[src/rtl/mem_access_unit_pkg.sv]
// Shared types for the MEM-stage data-access unit: word type, FSM states and funct3 codes.
package mem_access_unit_pkg;

   localparam int unsigned XLEN  = 32;
   localparam int unsigned MBE_W = XLEN / 8;

   typedef logic [XLEN-1:0] rv32i_word;

   typedef enum logic [1:0] {
      IDLE = 2'd0,
      WAIT = 2'd1,
      HOLD = 2'd2
   } mem_state_t;

   typedef enum logic [2:0] {
      LB  = 3'b000,
      LH  = 3'b001,
      LW  = 3'b010,
      LBU = 3'b100,
      LHU = 3'b101
   } load_funct3_t;

   typedef enum logic [2:0] {
      SB = 3'b000,
      SH = 3'b001,
      SW = 3'b010
   } store_funct3_t;

endpackage

[src/rtl/mem_access_unit_if.sv]
// Data-cache request/response bus between the MEM-stage unit (master) and the cache (slave).
interface mem_access_unit_if;
   import mem_access_unit_pkg::*;

   logic             data_read;
   logic             data_write;
   logic [MBE_W-1:0] data_mbe;
   rv32i_word        data_addr;
   rv32i_word        data_wdata;
   rv32i_word        data_rdata;
   logic             data_resp;

   modport master (
      output data_read, data_write, data_mbe, data_addr, data_wdata,
      input  data_rdata, data_resp
   );

   modport slave (
      input  data_read, data_write, data_mbe, data_addr, data_wdata,
      output data_rdata, data_resp
   );

endinterface

[src/rtl/mem_access_unit_load_align.sv]
// load_align: picks the addressed byte/half out of a cache word and sign/zero-extends it.
module mem_access_unit_load_align
   import mem_access_unit_pkg::*;
(
   input  logic [2:0] funct3,
   input  logic [1:0] off,
   input  rv32i_word  rdata,
   output rv32i_word  result
);

   rv32i_word shifted;

   always_comb begin
      shifted = rdata >> {off, 3'b000};
      result  = rdata;
      case (funct3)
         LB:      result = {{24{shifted[7]}}, shifted[7:0]};
         LBU:     result = {24'b0, shifted[7:0]};
         LH:      result = {{16{shifted[15]}}, shifted[15:0]};
         LHU:     result = {16'b0, shifted[15:0]};
         default: result = rdata;
      endcase
   end

endmodule

[src/rtl/mem_access_unit.sv]
// MEM-stage data-access unit: issues cache requests, stalls until response, holds load result.
// Optional MEM_MISALIGN_CHECK_EN adds a misalign flag and suppresses misaligned requests.
module mem_access_unit
   import mem_access_unit_pkg::*;
(
   input  logic               clk,
   input  logic               rst,
   input  logic               mem_valid,
   input  logic               mem_load,
   input  logic               mem_store,
   input  logic [2:0]         funct3,
   input  rv32i_word          mem_addr,
   input  rv32i_word          mem_wdata,
   input  logic               advance,
   mem_access_unit_if.master  dbus,
   output rv32i_word          data_rdata_mem,
   output logic               mem_busy
`ifdef MEM_MISALIGN_CHECK_EN
   ,
   output logic               misalign
`endif
);

   mem_state_t state_q, state_d;
   rv32i_word  hold_q, hold_d;
   rv32i_word  load_word;
   logic [1:0] off;
   logic       is_mem_op;
   logic       bad_align;
   logic       access;
   logic       req_phase;

   assign off       = mem_addr[1:0];
   assign is_mem_op = mem_valid & (mem_load | mem_store);

`ifdef MEM_MISALIGN_CHECK_EN
   assign bad_align = ((funct3[1:0] == 2'b01) & off[0]) |
                      ((funct3[1:0] == 2'b10) & (off != 2'b00));
   assign misalign  = ~rst & is_mem_op & bad_align;
`else
   assign bad_align = 1'b0;
`endif

   assign access = is_mem_op & ~bad_align;

   mem_access_unit_load_align u_load_align (
      .funct3 (funct3),
      .off    (off),
      .rdata  (dbus.data_rdata),
      .result (load_word)
   );

   // Next state, hold capture and stall/result outputs; a response is only honoured in WAIT.
   always_comb begin
      state_d        = state_q;
      hold_d         = hold_q;
      req_phase      = 1'b0;
      mem_busy       = 1'b0;
      data_rdata_mem = hold_q;
      case (state_q)
         IDLE: begin
            req_phase = access;
            mem_busy  = access;
            if (access && advance) state_d = WAIT;
         end
         WAIT: begin
            req_phase = 1'b1;
            mem_busy  = ~dbus.data_resp;
            if (dbus.data_resp) begin
               hold_d         = mem_load ? load_word : '0;
               data_rdata_mem = hold_d;
               state_d        = advance ? IDLE : HOLD;
            end
         end
         HOLD: begin
            if (advance) state_d = IDLE;
         end
         default: state_d = IDLE;
      endcase
      if ((state_q == IDLE) && is_mem_op && bad_align) data_rdata_mem = '0;
      if (rst) begin
         req_phase      = 1'b0;
         mem_busy       = 1'b0;
         data_rdata_mem = '0;
      end
   end

   always_ff @(posedge clk) begin
      if (rst) begin
         state_q <= IDLE;
         hold_q  <= '0;
      end else begin
         state_q <= state_d;
         hold_q  <= hold_d;
      end
   end

   assign dbus.data_read  = req_phase & mem_load;
   assign dbus.data_write = req_phase & mem_store;
   assign dbus.data_addr  = {mem_addr[31:2], 2'b00};

   // Store lane placement; loads and words use all four byte enables.
   always_comb begin
      dbus.data_mbe   = 4'b1111;
      dbus.data_wdata = mem_wdata;
      if (mem_store) begin
         case (funct3)
            SB: begin
               dbus.data_mbe   = 4'b0001 << off;
               dbus.data_wdata = {24'b0, mem_wdata[7:0]} << {off, 3'b000};
            end
            SH: begin
               dbus.data_mbe   = 4'b0011 << off;
               dbus.data_wdata = {16'b0, mem_wdata[15:0]} << {off, 3'b000};
            end
            default: ;
         endcase
      end
   end

endmodule

[src/flat_wrapper.sv]
// flat-port wrapper written by rule: the top's interface ports become plain ports
module mem_access_unit_flat import mem_access_unit_pkg::*;
  (clk, rst, mem_valid, mem_load, mem_store, funct3, mem_addr, mem_wdata, advance, data_rdata_mem, mem_busy, dbus_data_read, dbus_data_write, dbus_data_mbe, dbus_data_addr, dbus_data_wdata, dbus_data_rdata, dbus_data_resp);
  mem_access_unit_if dbus_i ();
  input  logic clk;
  input  logic rst;
  input  logic mem_valid;
  input  logic mem_load;
  input  logic mem_store;
  input  logic [2:0] funct3;
  input  rv32i_word mem_addr;
  input  rv32i_word mem_wdata;
  input  logic advance;
  output rv32i_word data_rdata_mem;
  output logic mem_busy;
  output wire logic [$bits(dbus_i.data_read)-1:0] dbus_data_read;
  output wire logic [$bits(dbus_i.data_write)-1:0] dbus_data_write;
  output wire logic [$bits(dbus_i.data_mbe)-1:0] dbus_data_mbe;
  output wire logic [$bits(dbus_i.data_addr)-1:0] dbus_data_addr;
  output wire logic [$bits(dbus_i.data_wdata)-1:0] dbus_data_wdata;
  input wire logic [$bits(dbus_i.data_rdata)-1:0] dbus_data_rdata;
  input wire logic [$bits(dbus_i.data_resp)-1:0] dbus_data_resp;
  assign dbus_data_read = dbus_i.data_read;
  assign dbus_data_write = dbus_i.data_write;
  assign dbus_data_mbe = dbus_i.data_mbe;
  assign dbus_data_addr = dbus_i.data_addr;
  assign dbus_data_wdata = dbus_i.data_wdata;
  assign dbus_i.data_rdata = dbus_data_rdata;
  assign dbus_i.data_resp = dbus_data_resp;
  mem_access_unit u_core (.clk(clk), .rst(rst), .mem_valid(mem_valid), .mem_load(mem_load), .mem_store(mem_store), .funct3(funct3), .mem_addr(mem_addr), .mem_wdata(mem_wdata), .advance(advance), .dbus(dbus_i), .data_rdata_mem(data_rdata_mem), .mem_busy(mem_busy));
endmodule
[config.mk]
export PLATFORM = ihp-sg13g2
export DESIGN_NAME = mem_access_unit_flat
export DESIGN_NICKNAME = d
export VERILOG_FILES = /design/src/rtl/mem_access_unit_pkg.sv /design/src/rtl/mem_access_unit_if.sv /design/src/rtl/mem_access_unit_load_align.sv /design/src/rtl/mem_access_unit.sv /design/src/flat_wrapper.sv
export SDC_FILE = /design/constraint.sdc
export NUM_CORES = 1
export LEC_CHECK = 0
export ABC_CLOCK_PERIOD_IN_PS = 3200
export BUFFER_PORTS_ARGS = -buffer_cell sg13g2_buf_2
export CAP_MARGIN = 20
export CORE_ASPECT_RATIO = 1.2
export CORE_MARGIN = 25
export CORE_UTILIZATION = 47
export CTS_CLUSTER_SIZE = 4
export DETAILED_ROUTE_END_ITERATION = 6
export GPL_TIMING_DRIVEN = 0
export PLACE_DENSITY = 0.94
export SETUP_SLACK_MARGIN = 0.3
export SYNTH_ARGS = -nofsm -noshare
export SYNTH_HDL_FRONTEND = slang
export SYNTH_SLANG_ARGS = --single-unit
export TNS_END_PERCENT = 10
[constraint.sdc]
create_clock -name clk -period 3.2 [get_ports clk]
set_clock_uncertainty 0.2 [all_clocks]
set_input_delay 0.64 -clock clk [delete_from_list [all_inputs] [get_ports clk]]
set_output_delay 0.64 -clock clk [all_outputs]
set_load 0.005 [all_outputs]
======== Word-level counts from Yosys, hierarchy flattened ========
Index checks and enable logic that the tools add are counted.
operators by class
  equality and inequality tests ........... 8
  muxes and demuxes ....................... 18
  reduce and logical (&&, ||, !) cells .... 4
  shift-type cells ........................ 5
  bitwise operators ....................... 5
operators with widths
  kind                 count
  $mux 32              5
  $pmux 32 s4          1
  $pmux 32 s2          1
  $shl 16x5->32        1
  $shl 8x5->32         1
  $shr 32x5->16        1
  $mux 2               4
  $pmux 4 s2           1
  $eq 3x3->1 const B   2
  $pmux 2 s3           1
  $mux 4               1
  $ne 2x2->1 const B   2
  $pmux 1 s2           2
  $shl 1x2->4 const A  1
  $shl 2x2->4 const A  1
  $and 1x1->1          3
  $eq 3x1->1 const B   1
  $logic_not 3->1      1
  $reduce_and 3->1     1
  $eq 2x1->1 const B   1
  $eq 2x2->1 const B   1
  $logic_not 2->1      1
  $mux 1               2
  $ne 2x1->1 const B   1
  3 further kinds      3
storage, ports and cells
  bits of input ports ..................... 106
  output and inout port bits .............. 103
  register bits after elaboration ......... 34

======== Logic depth before layout (Yosys ltp) ========
Gate-level depths: netlist of run 1.
  depth in word-level cells ............... 6
  gate-level depth with buffers ........... 6
  gate-level depth less buffers ........... 4

======== By module ========
A second synthesis of run 1 with hierarchy kept.
unflattened totals
  cells, all modules ...................... 513
  area total of the unflattened synthesis .. 6053.6 sq um
modules (own cells, without submodules)
  module                      seq. area each (sq um)  cells an instance  area each (sq um)  instances
  mem_access_unit             1665.6                  383                4757.4             1
  mem_access_unit_load_align  0.0                     130                1296.3             1

======== Worst setup path after synthesis of run 1 ========
Ideal clock, no wire load.
  path kind ............................... in2out
  from .................................... in dbus_data_resp
  to ...................................... out data_rdata_mem[21]
  setup slack ............................. 1.013 ns
  stages on the path ...................... 6
  buffers on the path ..................... 3
  arrival time ............................ 1.347 ns
  cell sequence ........................... nand3b_1 buf_4 or4_1 buf_2 buf_2 o21ai_1
between the ends
  longest elaborated chain between the ends .. 3
ends and longest elaborated chain
  element               RTL line               source
  from (decl)           flat_wrapper.sv:22     input wire logic [$bits(dbus_i.data_resp)-1:0] dbus_data_resp;
  $mux 32 (2 in a row)  n/a
  $mux 32               mem_access_unit.sv:81  if (rst) begin
  to (decl)             flat_wrapper.sv:14     output rv32i_word data_rdata_mem;
No other way between the ends.

======== Worst setup path after layout of run 1 ========
  from .................................... in mem_addr[1]
  to ...................................... out data_rdata_mem[30]
between the ends
  longest elaborated chain between the ends .. 6
ends and longest elaborated chain
  element               RTL line                          source
  from (decl)           flat_wrapper.sv:11                input rv32i_word mem_addr;
  $shr 32x5->16         mem_access_unit_load_align.sv:14  shifted = rdata >> {off, 3'b000};
  $pmux 32 s4           mem_access_unit_load_align.sv:16  case (funct3)
  $mux 32               mem_access_unit.sv:70             hold_d = mem_load ? load_word : '0;
  $mux 32 (2 in a row)  n/a
  $mux 32               mem_access_unit.sv:81
No other way between the ends.

==> flow_metrics.py, run 1 <==
metrics = {
    "finish": {
        "n_antenna_cell": 0,
        "layout.nets": 694,
        "register_area_mm2": 0.00167,
        "area_growth_pct": 47.5,
        "instances_no_fill": 592,
        "fill_cells": 455,
        "drive_gt1_share_pct": 34.6,
        "multi_input_area_mm2": 0.00245,
        "final_util_pct": 71.3,
    },
    "timing": {
        "hold_violations": 0,
        "finalSetupViolCount": 0,
        "setup_tns_ns": 0,
        "drv_fanout": 0,
        "finalHoldWorstSlack_ns": 0.100,
        "fin_ws_ns": 0.331,
        "slew_viol_final": 0,
        "finalCritPeriodShare_pct": 89.6,
        "fmax_mhz": 349,
        "grt_setup_unrepaired": "yes",
        "worst_pin_slew_ns": 0.373,
        "max_slew_margin_pct": 85.1,
        "final.min_clock_period_ns": 2.87,
    },
    "clock_network": {
        "tritoncts": "done",
        "htreeDepth": 3,
        "cts.reportedPaths.clkPinSlew_ns": 0.04,
        "worstSkewPairLatency_ns": 0.22,
        "cts_resized": 0,
        "clockBufferDepth": 2,
        "root_buffer": "buf_4",
        "clock_sinks": 34,
        "cts_made_buffers": 9,
    },
    "route": {
        "route.detailed.drc": 0,
        "wl_metal3_um": 7990,
        "highest_layer": "Metal5",
        "first_iter_violations": 391,
        "drt-metal2-wl_um": 8890,
        "metal4WireLength_um": 1490,
        "firstDrtPassIters": 5,
        "routed-via-count": 3521,
        "wl_per_cell_um": 31.0,
        "routed_wl_um": 18400,
        "viasPerCell": 5.95,
        "ant_nets": 0,
    },
    "worst_setup_path": {
        "cp.required_ns": 2.36,
        "r2r_slack_ns": 1.62,
        "crit_type": "in2out",
        "start_kind": "primary input",
        "crit_arrival_ns": 2.03,
        "cp_max_fo": 8,
        "crit_path_end_kind": "primary output",
    },
    "die": {
        "start_util_pct": 48.4,
        "ios": 209,
        "num_rows": 28,
        "tap_cells": 0,
        "chipWidth_um": 140,
        "dieArea_mm2": 0.0222,
        "coreArea_mm2": 0.00950,
        "die_h_um": 158,
    },
    "logic_synthesis": {
        "synth_area_mm2": 0.00459,
        "synth-seq-area-share_pct": 36.3,
        "synth_top_area_share_pct": 36.3,
        "syn_avg_cell_area_um2": 13.4,
        "ys_ff_latch": 34,
        "synth-main-ff-cell": "dfrbpq_1",
        "yosys.area.top_type": "dfrbpq_1",
        "ys_warn_count": 1,
        "ys_types": 31,
        "ys_top_cells_by_area": "dfrbpq_1 36%, o21ai_1 12%, a22oi_1 12%",
        "syn-instance-count": 344,
    },
    "global_route": {
        "grt_pass1_wl_um": 25400,
        "antenna_found_initial": 0,
        "grt_pass1_vias": 3352,
        "grt_overflow_total": 0,
        "globalRouteTotalUtil_pct": 10.8,
        "grt_max_degree": 9,
    },
    "worst_hold_path": {
        "hold_class": "reg2reg",
    },
    "pwr": {
        "ir_worst_vdd_v": 0.00269,
        "power.leakage_uw": 0.219,
        "powerDensity_mw_per_mm2": 148,
    },
    "run": {
        "maxCapViolations": 0,
    },
    "placed_design": {
        "portBuffers": 176,
        "numPlacedInstances": 575,
        "gp_congestion": 0.637,
        "dp_hpwl_um": 15500,
        "dp_slack_ns": 0.393,
    },
    "status": {
        "status": "completed",
    },
}
[placed cells by master (no fill, tap or decap), types with 17 or more instances in the layout]
cell type / netlist / final
a22oi_1: 52 / 52
buf_1: 46 / 68
buf_2: 8 / 184
dfrbpq_1: 34 / 34
nand2_1: 34 / 34
nand2b_1: 17 / 17
o21ai_1: 63 / 63
tiehi: 1 / 34
[layout make-up]
class,instances,share of cell area [%]
inverter,5,0.402
timing repair buffer,199,26.1
clock buffer,9,1.93
sequential,34,24.6
buffer,56,6.43
clock inverter,6,0.482
tie,36,3.86
multi-input combinational,247,36.2
[per-layer routing]
layer | global-route usage [%] | up-vias
Metal5 | 0 | -
Metal3 | 15.7 | 204
Metal2 | 28.0 | 1628
Metal1 | - | 1685
Metal4 | 1.32 | 4
[logic make-up (layout without fill, tap and decap cells)]
family | count (synthesis) | count (layout) | share of synthesized area, %
AOI/OAI and AO/OA | 128 | 128 | 27.5
muxes | 12 | 12 | 4.74
and+or+nand+nor | 107 | 107 | 21.1
other | 2 | 36 | 0.316
buffers and inverters | 61 | 275 | 10.1
DFF | 34 | 34 | 36.3
[cells in the mapped netlist (2+ instances only)]
cell type and instances:
o21ai_1 63, a22oi_1 52, buf_1 46, dfrbpq_1 34, nand2_1 34, nand2b_1 17
and2_1 12, mux2_1 12, a21oi_1 11, nand3_1 10, buf_2 8, or2_1 8
inv_1 5, nor2_1 4, nor3_1 4, nor2_2 3, nor2b_1 3, and3_1 2
buf_4 2, nor2b_2 2, nor3_2 2
[flip-flops by register name, indices dropped and copies added, names as in the netlist]
register / count
u_core.hold_q: 32
u_core.state_q: 2
[report_power, final]
part	internal (uW)	total [uW]	switching, uW
Combinational	95.8	202	106
Sequential	581	582	1.49
Clock	109	221	112
[critical path, stage by stage]
cell     delay, ns
buf_2         0.08
buf_2         0.11
buf_1         0.23
nor2b_1       0.11
mux2_1        0.15
nor2_2        0.15
buf_2         0.14
buf_1         0.19
o21ai_1       0.12
buf_2         0.11
[path summary, 6_finish.rpt]
path                                                      from                         to  depth (start not counted)
worst max-delay path                               mem_addr[1]         data_rdata_mem[30]                         10
worst min-delay path                  u_core.hold_q[5]$_DFF_P_   u_core.hold_q[5]$_DFF_P_                          2
worst max register to register  u_core.state_q[0]$_SDFFE_PP0P_  u_core.hold_q[30]$_DFF_P_                          7
worst min register to register        u_core.hold_q[5]$_DFF_P_   u_core.hold_q[5]$_DFF_P_                          2
[what timing repair did]
action / in CTS / in global routing
endpoints found under the setup margin: 0 / 12
setup buffers: 0 / 2
hold buffers: 0 / 0
hold endpoints to repair: 0 / 0
[metrics by stage]
step                instance area, um2  total power (uW)
detailed placement                6590               785
floorplan                         4840               677
global route                      6770              1040
CTS                               6750              1000
finish                            6770              1010
global placement                  6440               773
Note: power is estimated with default switching activity, not from simulation.
==> run 2: changes to the inputs <==
--- a/config.mk
+++ b/config.mk
@@ -10,13 +10,14 @@
 export CAP_MARGIN = 20
 export CORE_ASPECT_RATIO = 1.2
 export CORE_MARGIN = 25
-export CORE_UTILIZATION = 47
+export CORE_UTILIZATION = 52
 export CTS_CLUSTER_SIZE = 4
 export DETAILED_ROUTE_END_ITERATION = 6
 export GPL_TIMING_DRIVEN = 0
-export PLACE_DENSITY = 0.94
+export PLACE_DENSITY = 0.95
 export SETUP_SLACK_MARGIN = 0.3
 export SYNTH_ARGS = -nofsm -noshare
 export SYNTH_HDL_FRONTEND = slang
+export SYNTH_HIERARCHICAL = 1
 export SYNTH_SLANG_ARGS = --single-unit
 export TNS_END_PERCENT = 10
==> run 2 against run 1 <==
Largest cell class unchanged. Critical endpoint is now data_rdata_mem[25]. Non-clock buffer count increased by 39. Maximum frequency is 0.37% lower. Critical path depth increased by 4. Synthesized cell count rose by 49%. Sequential share of layout area down 4.9 points. Cell count increased by 32%. Wire length up 20%. Clock power barely moved. Sequential cell count stayed put. Core utilization grew 4.7 points. First-iteration DRC count increased by 39%.
==> flow_metrics.py, run 2 <==
metrics = {
    "finish": {
        "layout.nets": 883,
        "final_cell_mix": "187 x buf_2, 93 x buf_1, 83 x nand2_1",
        "n_antenna_cell": 0,
        "stdcell_area_mm2": 0.00844,
        "register_area_mm2": 0.00167,
        "drive_gt1_share_pct": 28.8,
        "top_register": "u_core/hold_q",
        "area_growth_pct": 39.5,
        "multi_input_area_mm2": 0.00360,
        "largest_register_ffs": 32,
        "final_common_cell": "buf_2",
        "fill_cells": 533,
        "reg_top3": "u_core/hold_q: 32 flops, u_core/state_q: 2 flops",
    },
    "logic_synthesis": {
        "ys_warn_count": 5,
        "synth-main-ff-cell": "dfrbpq_1",
        "ys_top_cells_by_area": "dfrbpq_1 28%, nand2_1 10%, o21ai_1 6.4%",
        "yosys.area.top_type": "dfrbpq_1",
        "ys_types": 29,
        "syn_avg_cell_area_um2": 11.8,
        "synth_top_area_share_pct": 27.5,
        "synthTopCellsByCount": "83 x nand2_1, 52 x buf_1, 43 x o21ai_1, 38 x or2_1, 36 x nand3_1",
        "synth-seq-area-share_pct": 27.5,
        "syn-instance-count": 513,
        "synth_area_mm2": 0.00605,
        "yosysMostFrequentCell": "nand2_1",
        "ys_ff_latch": 34,
    },
    "worst_setup_path": {
        "critPathSlowestCell": "o21ai_1",
        "critPathBufInv": 7,
        "cp_top_family": "buffers and inverters",
        "cp_max_fo": 8,
        "start_kind": "primary input",
        "crit_path_end_kind": "primary output",
        "cp.required_ns": 2.36,
        "slowest_delay_ns": 0.14,
        "worstPathCellList": "buf_2 -> buf_8 -> nor2b_2 -> buf_8 -> mux2_1 -> a221oi_1 -> buf_4 -> buf_8 -> buf_4 -> o21ai_1 -> nand2_1 -> or2_1 -> a21oi_2 -> buf_2",
        "cpMostUsedCell": "buf_8",
        "reg2reg_depth": 7,
        "crit_arrival_ns": 2.04,
        "r2r-start": "u_core/state_q[0]$_SDFFE_PP0P_",
        "crit_type": "in2out",
        "r2r_slack_ns": 1.72,
        "reg2reg_to": "u_core/hold_q[13]$_DFF_P_",
    },
    "pwr": {
        "power.leakage_uw": 0.221,
        "ir_worst_vdd_v": 0.00273,
        "powerDensity_mw_per_mm2": 129,
    },
    "timing": {
        "max_slew_margin_pct": 84.4,
        "final.min_clock_period_ns": 2.88,
        "finalCritPeriodShare_pct": 90.0,
        "drv_fanout": 0,
        "setup_tns_ns": 0,
        "worst_pin_slew_ns": 0.392,
        "finalSetupViolCount": 0,
        "hold_violations": 0,
        "fmax_mhz": 347,
        "grt_setup_unrepaired": "yes",
        "slew_viol_final": 0,
    },
    "die": {
        "chipWidth_um": 149,
        "dieArea_mm2": 0.0250,
        "tap_cells": 0,
        "ios": 209,
        "num_rows": 30,
        "die_h_um": 168,
        "coreArea_mm2": 0.0111,
        "start_util_pct": 54.5,
    },
    "clock_network": {
        "worstSkewPairLatency_ns": 0.23,
        "htreeDepth": 3,
        "clock_sinks": 34,
        "cts-hold-fix-buffers": 0,
        "root_buffer": "buf_4",
        "cts.reportedPaths.clkPinSlew_ns": 0.04,
        "cts_made_buffers": 9,
        "clockBufferDepth": 2,
        "tritoncts": "done",
    },
    "status": {
        "status": "completed",
    },
    "placed_design": {
        "portBuffers": 173,
        "place_area_mm2": 0.00818,
        "gp_congestion": 0.598,
        "dp_hpwl_um": 18900,
    },
    "route": {
        "routed_wl_um": 22000,
        "firstDrtPassIters": 4,
        "wl_per_cell_um": 28.2,
        "ant_nets": 0,
        "first_iter_violations": 542,
        "route.detailed.drc": 0,
        "viasPerCell": 6.00,
        "routed-via-count": 4687,
    },
    "worst_hold_path": {
        "min-delay-start": "u_core/hold_q[26]$_DFF_P_",
        "hold_depth": 2,
        "hold_class": "reg2reg",
        "worstHoldEndpoint": "u_core/hold_q[26]$_DFF_P_",
    },
    "global_route": {
        "globalRouteTotalUtil_pct": 11.6,
        "grt_overflow_total": 0,
        "grt_pass1_wl_um": 32000,
        "antenna_found_initial": 0,
        "grt_pass1_vias": 4556,
        "grt_max_degree": 9,
    },
    "run": {
        "maxCapViolations": 0,
    },
}
run 2: cell types whose count changed after synthesis, moves of 13 or more:
cell | previous run | this run
a21oi_1 | 11 | 35
a221oi_1 | 1 | 14
a22oi_1 | 52 | 27
inv_1 | 5 | 21
nand2_1 | 34 | 83
nand3_1 | 10 | 36
nand4_1 | 1 | 24
o21ai_1 | 63 | 43
or2_1 | 8 | 38
run 2: how the worst max path moves through the flow:
stage,start,to,slack [ns],cells after the start
2_1_floorplan,mem_addr[0],data_rdata_mem[24],0.85,9
3_3_place_gp,mem_addr[0],data_rdata_mem[25],0.44,11
3_5_place_dp,mem_addr[0],data_rdata_mem[25],0.04,14
4_1_cts,mem_addr[0],data_rdata_mem[25],0.30,14
5_1_grt,mem_addr[1],data_rdata_mem[29],0.26,14
6_report,mem_addr[0],data_rdata_mem[25],0.32,14
run 2: timing repair:
action | CTS | global route
resized for setup | 9 | 7
setup endpoints to repair | 17 | 22
pin swaps | 2 | 2
setup buffers | 3 | 1
run 2: metal layers:
layer,GRT usage (%),routed length (um),vias to the layer above
Metal5,0,11,-
Metal3,17.2,9270,343
Metal4,1.51,2150,4
Metal2,29.3,10600,2078
Metal1,-,-,2262
run 2: stage by stage:
stage / utilization, % / hold slack, ns / worst slack (ns) / total power [uW] / std cells
after CTS: 75.6 / 0.103 / 0.302 / 1080 / 780
after global placement: 70.9 / 0.0902 / 0.441 / 845 / 720
after detailed placement: 73.6 / 0.0913 / 0.0395 / 866 / 762
after floorplan: - / 0.0841 / 0.855 / 735 / 547
final: 76.0 / 0.103 / 0.321 / 1090 / 781
after global routing: 76.0 / 0.122 / 0.259 / 1140 / 781
run 2: layout make-up:
cell class / count / area share [%]
sequential: 34 / 19.7
inverter: 23 / 1.53
tie: 36 / 3.09
multi-input combinational: 379 / 42.6
timing repair buffer: 219 / 23.1
clock inverter: 6 / 0.387
clock buffer: 9 / 1.55
buffer: 75 / 8.08
run 2: cell families after synthesis:
kind of cell           share of synthesized area [%]
AO/OA/AOI/OAI                                   19.9
multiplexers                                    2.70
flip-flops                                      27.5
buffers and inverters                           13.4
other                                          0.240
XOR/XNOR                                       0.240
AND/OR/NAND/NOR                                 36.0
run 2: worst reg2reg max path: stages, from the launching register on:
cell      delay (ns)
dfrbpq_1        0.23
nand3b_1        0.14
buf_4           0.11
buf_1           0.16
buf_4           0.12
buf_1           0.13
or2_1           0.14
a21oi_1         0.11
run 2: power breakdown:
part | internal [uW] | switching [uW]
clock network | 109 | 110
registers | 580 | 1.27
logic | 134 | 157
total | 823 | 268
==> run 3: changes to the inputs <==
--- a/config.mk
+++ b/config.mk
@@ -15,6 +15,7 @@
 export DETAILED_ROUTE_END_ITERATION = 6
 export GPL_TIMING_DRIVEN = 0
 export PLACE_DENSITY = 0.95
+export REMOVE_ABC_BUFFERS = 1
 export SETUP_SLACK_MARGIN = 0.3
 export SYNTH_ARGS = -nofsm -noshare
 export SYNTH_HDL_FRONTEND = slang
==> run 3 against run 2 <==
Total power down 3.6%. Wire length down 5.8%. Sequential cell count unchanged. Combinational power down 12%. Cell count down 9.6%. Clock power down 3%.
==> flow_metrics.py, run 3 (synthesis gave the netlist of run 2 again) <==
metrics = {
    "status": {
        "status": "completed",
    },
    "timing": {
        "slew_viol_final": 0,
        "finalCritPeriodShare_pct": 89.7,
        "final.min_clock_period_ns": 2.87,
        "finalSetupViolCount": 0,
        "grt_setup_unrepaired": "yes",
        "fmax_mhz": 348,
        "drv_fanout": 0,
        "fin_ws_ns": 0.330,
        "setup_tns_ns": 0,
        "max_slew_margin_pct": 85.7,
        "worst_pin_slew_ns": 0.357,
        "hold_violations": 0,
    },
    "pwr": {
        "ir_worst_vdd_v": 0.00117,
        "powerDensity_mw_per_mm2": 136,
        "pwr-share-clk_pct": 20.2,
        "switching_share_pct": 23.9,
        "power_frac_comb_pct": 24.5,
        "internal-power_uw": 800,
        "power.leakage_uw": 0.259,
        "power_frac_seq_pct": 55.3,
        "power_switching_uw": 252,
    },
    "clock_network": {
        "clockBufferDepth": 2,
        "cts-hold-fix-buffers": 0,
        "worstSkewPairLatency_ns": 0.23,
        "cts.reportedPaths.clkPinSlew_ns": 0.04,
        "tritoncts": "done",
        "root_buffer": "buf_4",
        "cts_made_buffers": 9,
        "htreeDepth": 3,
        "clock_sinks": 34,
    },
    "placed_design": {
        "dp_hpwl_um": 16800,
        "portBuffers": 146,
        "gp_congestion": 0.600,
        "dp_slack_ns": -0.0433,
        "numPlacedInstances": 683,
        "place_area_mm2": 0.00742,
    },
    "finish": {
        "reg_top3": "u_core/hold_q: 32 flops, u_core/state_q: 2 flops",
        "n_antenna_cell": 0,
        "final_util_pct": 69.5,
        "drive_gt1_share_pct": 25.2,
        "area_growth_pct": 27.5,
        "layout.nets": 808,
        "largest_register_ffs": 32,
        "stdcell_area_mm2": 0.00772,
        "multi_input_area_mm2": 0.00357,
        "register_area_mm2": 0.00167,
        "final_common_cell": "buf_2",
        "final_cell_mix": "150 x buf_2, 83 x nand2_1, 61 x buf_1",
        "instances_no_fill": 706,
        "top_register": "u_core/hold_q",
        "fill_cells": 548,
    },
    "route": {
        "drt-metal2-wl_um": 8420,
        "routed_wl_um": 20800,
        "metal4WireLength_um": 2220,
        "ant_nets": 0,
        "wl_metal3_um": 10100,
        "routed-via-count": 4502,
        "viasPerCell": 6.38,
        "firstDrtPassIters": 5,
        "first_iter_violations": 598,
        "wl_per_cell_um": 29.4,
        "route.detailed.drc": 0,
    },
    "worst_hold_path": {
        "hold_depth": 2,
        "worstHoldEndpoint": "u_core/hold_q[29]$_DFF_P_",
        "hold_class": "reg2reg",
        "min-delay-start": "u_core/hold_q[29]$_DFF_P_",
    },
    "die": {
        "tap_cells": 0,
        "coreArea_mm2": 0.0111,
        "chipWidth_um": 149,
        "num_rows": 30,
        "start_util_pct": 54.5,
        "dieArea_mm2": 0.0250,
        "ios": 209,
        "die_h_um": 168,
    },
    "worst_setup_path": {
        "reg2reg_depth": 6,
        "cp.required_ns": 2.36,
        "critPathBufInv": 6,
        "crit_path_end_kind": "primary output",
        "crit_type": "in2out",
        "critPathSlowestCell": "mux2_1",
        "cp_top_family": "buffers and inverters",
        "r2r_slack_ns": 1.79,
        "cp_max_fo": 8,
        "reg2reg_to": "u_core/hold_q[13]$_DFF_P_",
        "slowest_delay_ns": 0.13,
        "r2r-start": "u_core/state_q[0]$_SDFFE_PP0P_",
        "start_kind": "primary input",
        "crit_arrival_ns": 2.03,
        "worstPathCellList": "buf_2 -> buf_4 -> buf_4 -> nor2b_1 -> mux2_1 -> a221oi_1 -> buf_4 -> buf_4 -> o21ai_1 -> nand2_1 -> or2_1 -> a21oi_1 -> buf_2",
        "cpMostUsedCell": "buf_4",
    },
    "global_route": {
        "antenna_found_initial": 0,
        "grt_overflow_total": 0,
        "grt_pass1_vias": 4180,
        "grt_max_degree": 10,
        "globalRouteTotalUtil_pct": 10.9,
        "grt_pass1_wl_um": 30400,
    },
    "run": {
        "maxCapViolations": 0,
    },
}
run 3: cell types whose count changed in the layout (fill, tap and decap cells not counted), sizes merged:
cell,before,now
buf,303,228
run 3: worst min-delay path, cell delays in order, from the launching register on:
cell      delay (ns)
dfrbpq_1        0.17
nand2_1         0.03
a21oi_1         0.06
run 3: metal layers:
metal,global-route usage [%],share of wire (%),vias up
Metal5,0,0.063,-
Metal1,-,-,2113
Metal3,18.6,49,366
Metal4,0.764,11,6
Metal2,25.1,41,2017
run 3: power groups by stage:
stage | Combinational (uW) | Clock, uW | Sequential (uW)
6_report | 258 | 213 | 582
5_1_grt | 280 | 240 | 581
4_1_cts | 245 | 218 | 582
3_5_place_dp | 238 | 0 | 589
3_3_place_gp | 211 | 0 | 588
2_1_floorplan | 105 | 0 | 588
run 3: through the flow:
stage	total power (uW)	hold slack [ns]
floorplan	693	0.0824
global placement	799	0.0914
detailed placement	827	0.0919
CTS	1040	0.103
global route	1100	0.119
finish	1050	0.0985
run 3: repair_timing:
action                     CTS  global route
hold endpoints to repair     0             0
setup buffers                4             3
gates resized for setup     11            10
pin swaps                    1             3
setup endpoints to repair   24            25
run 3: how the worst max path moves through the flow:
stage / start / endpoint / slack [ns] / depth (start not counted)
after floorplan: dbus_data_resp / data_rdata_mem[0] / 0.25 / 3
after global placement: dbus_data_resp / data_rdata_mem[14] / -0.47 / 5
after detailed placement: mem_addr[0] / data_rdata_mem[24] / -0.04 / 13
after CTS: funct3[0] / data_rdata_mem[21] / 0.30 / 12
after global routing: mem_addr[0] / data_rdata_mem[12] / 0.25 / 12
final: mem_addr[1] / data_rdata_mem[24] / 0.33 / 13
run 3: area by class of cell:
cell class              instances  share of cell area [%]
clock inverters                 6                   0.423
multi-input cells             379                    46.3
flip-flops and latches         34                    21.6
repair buffers                219                    25.0
clock buffers                   9                    1.69
tie cells                      36                    3.38
inverters                      23                    1.67
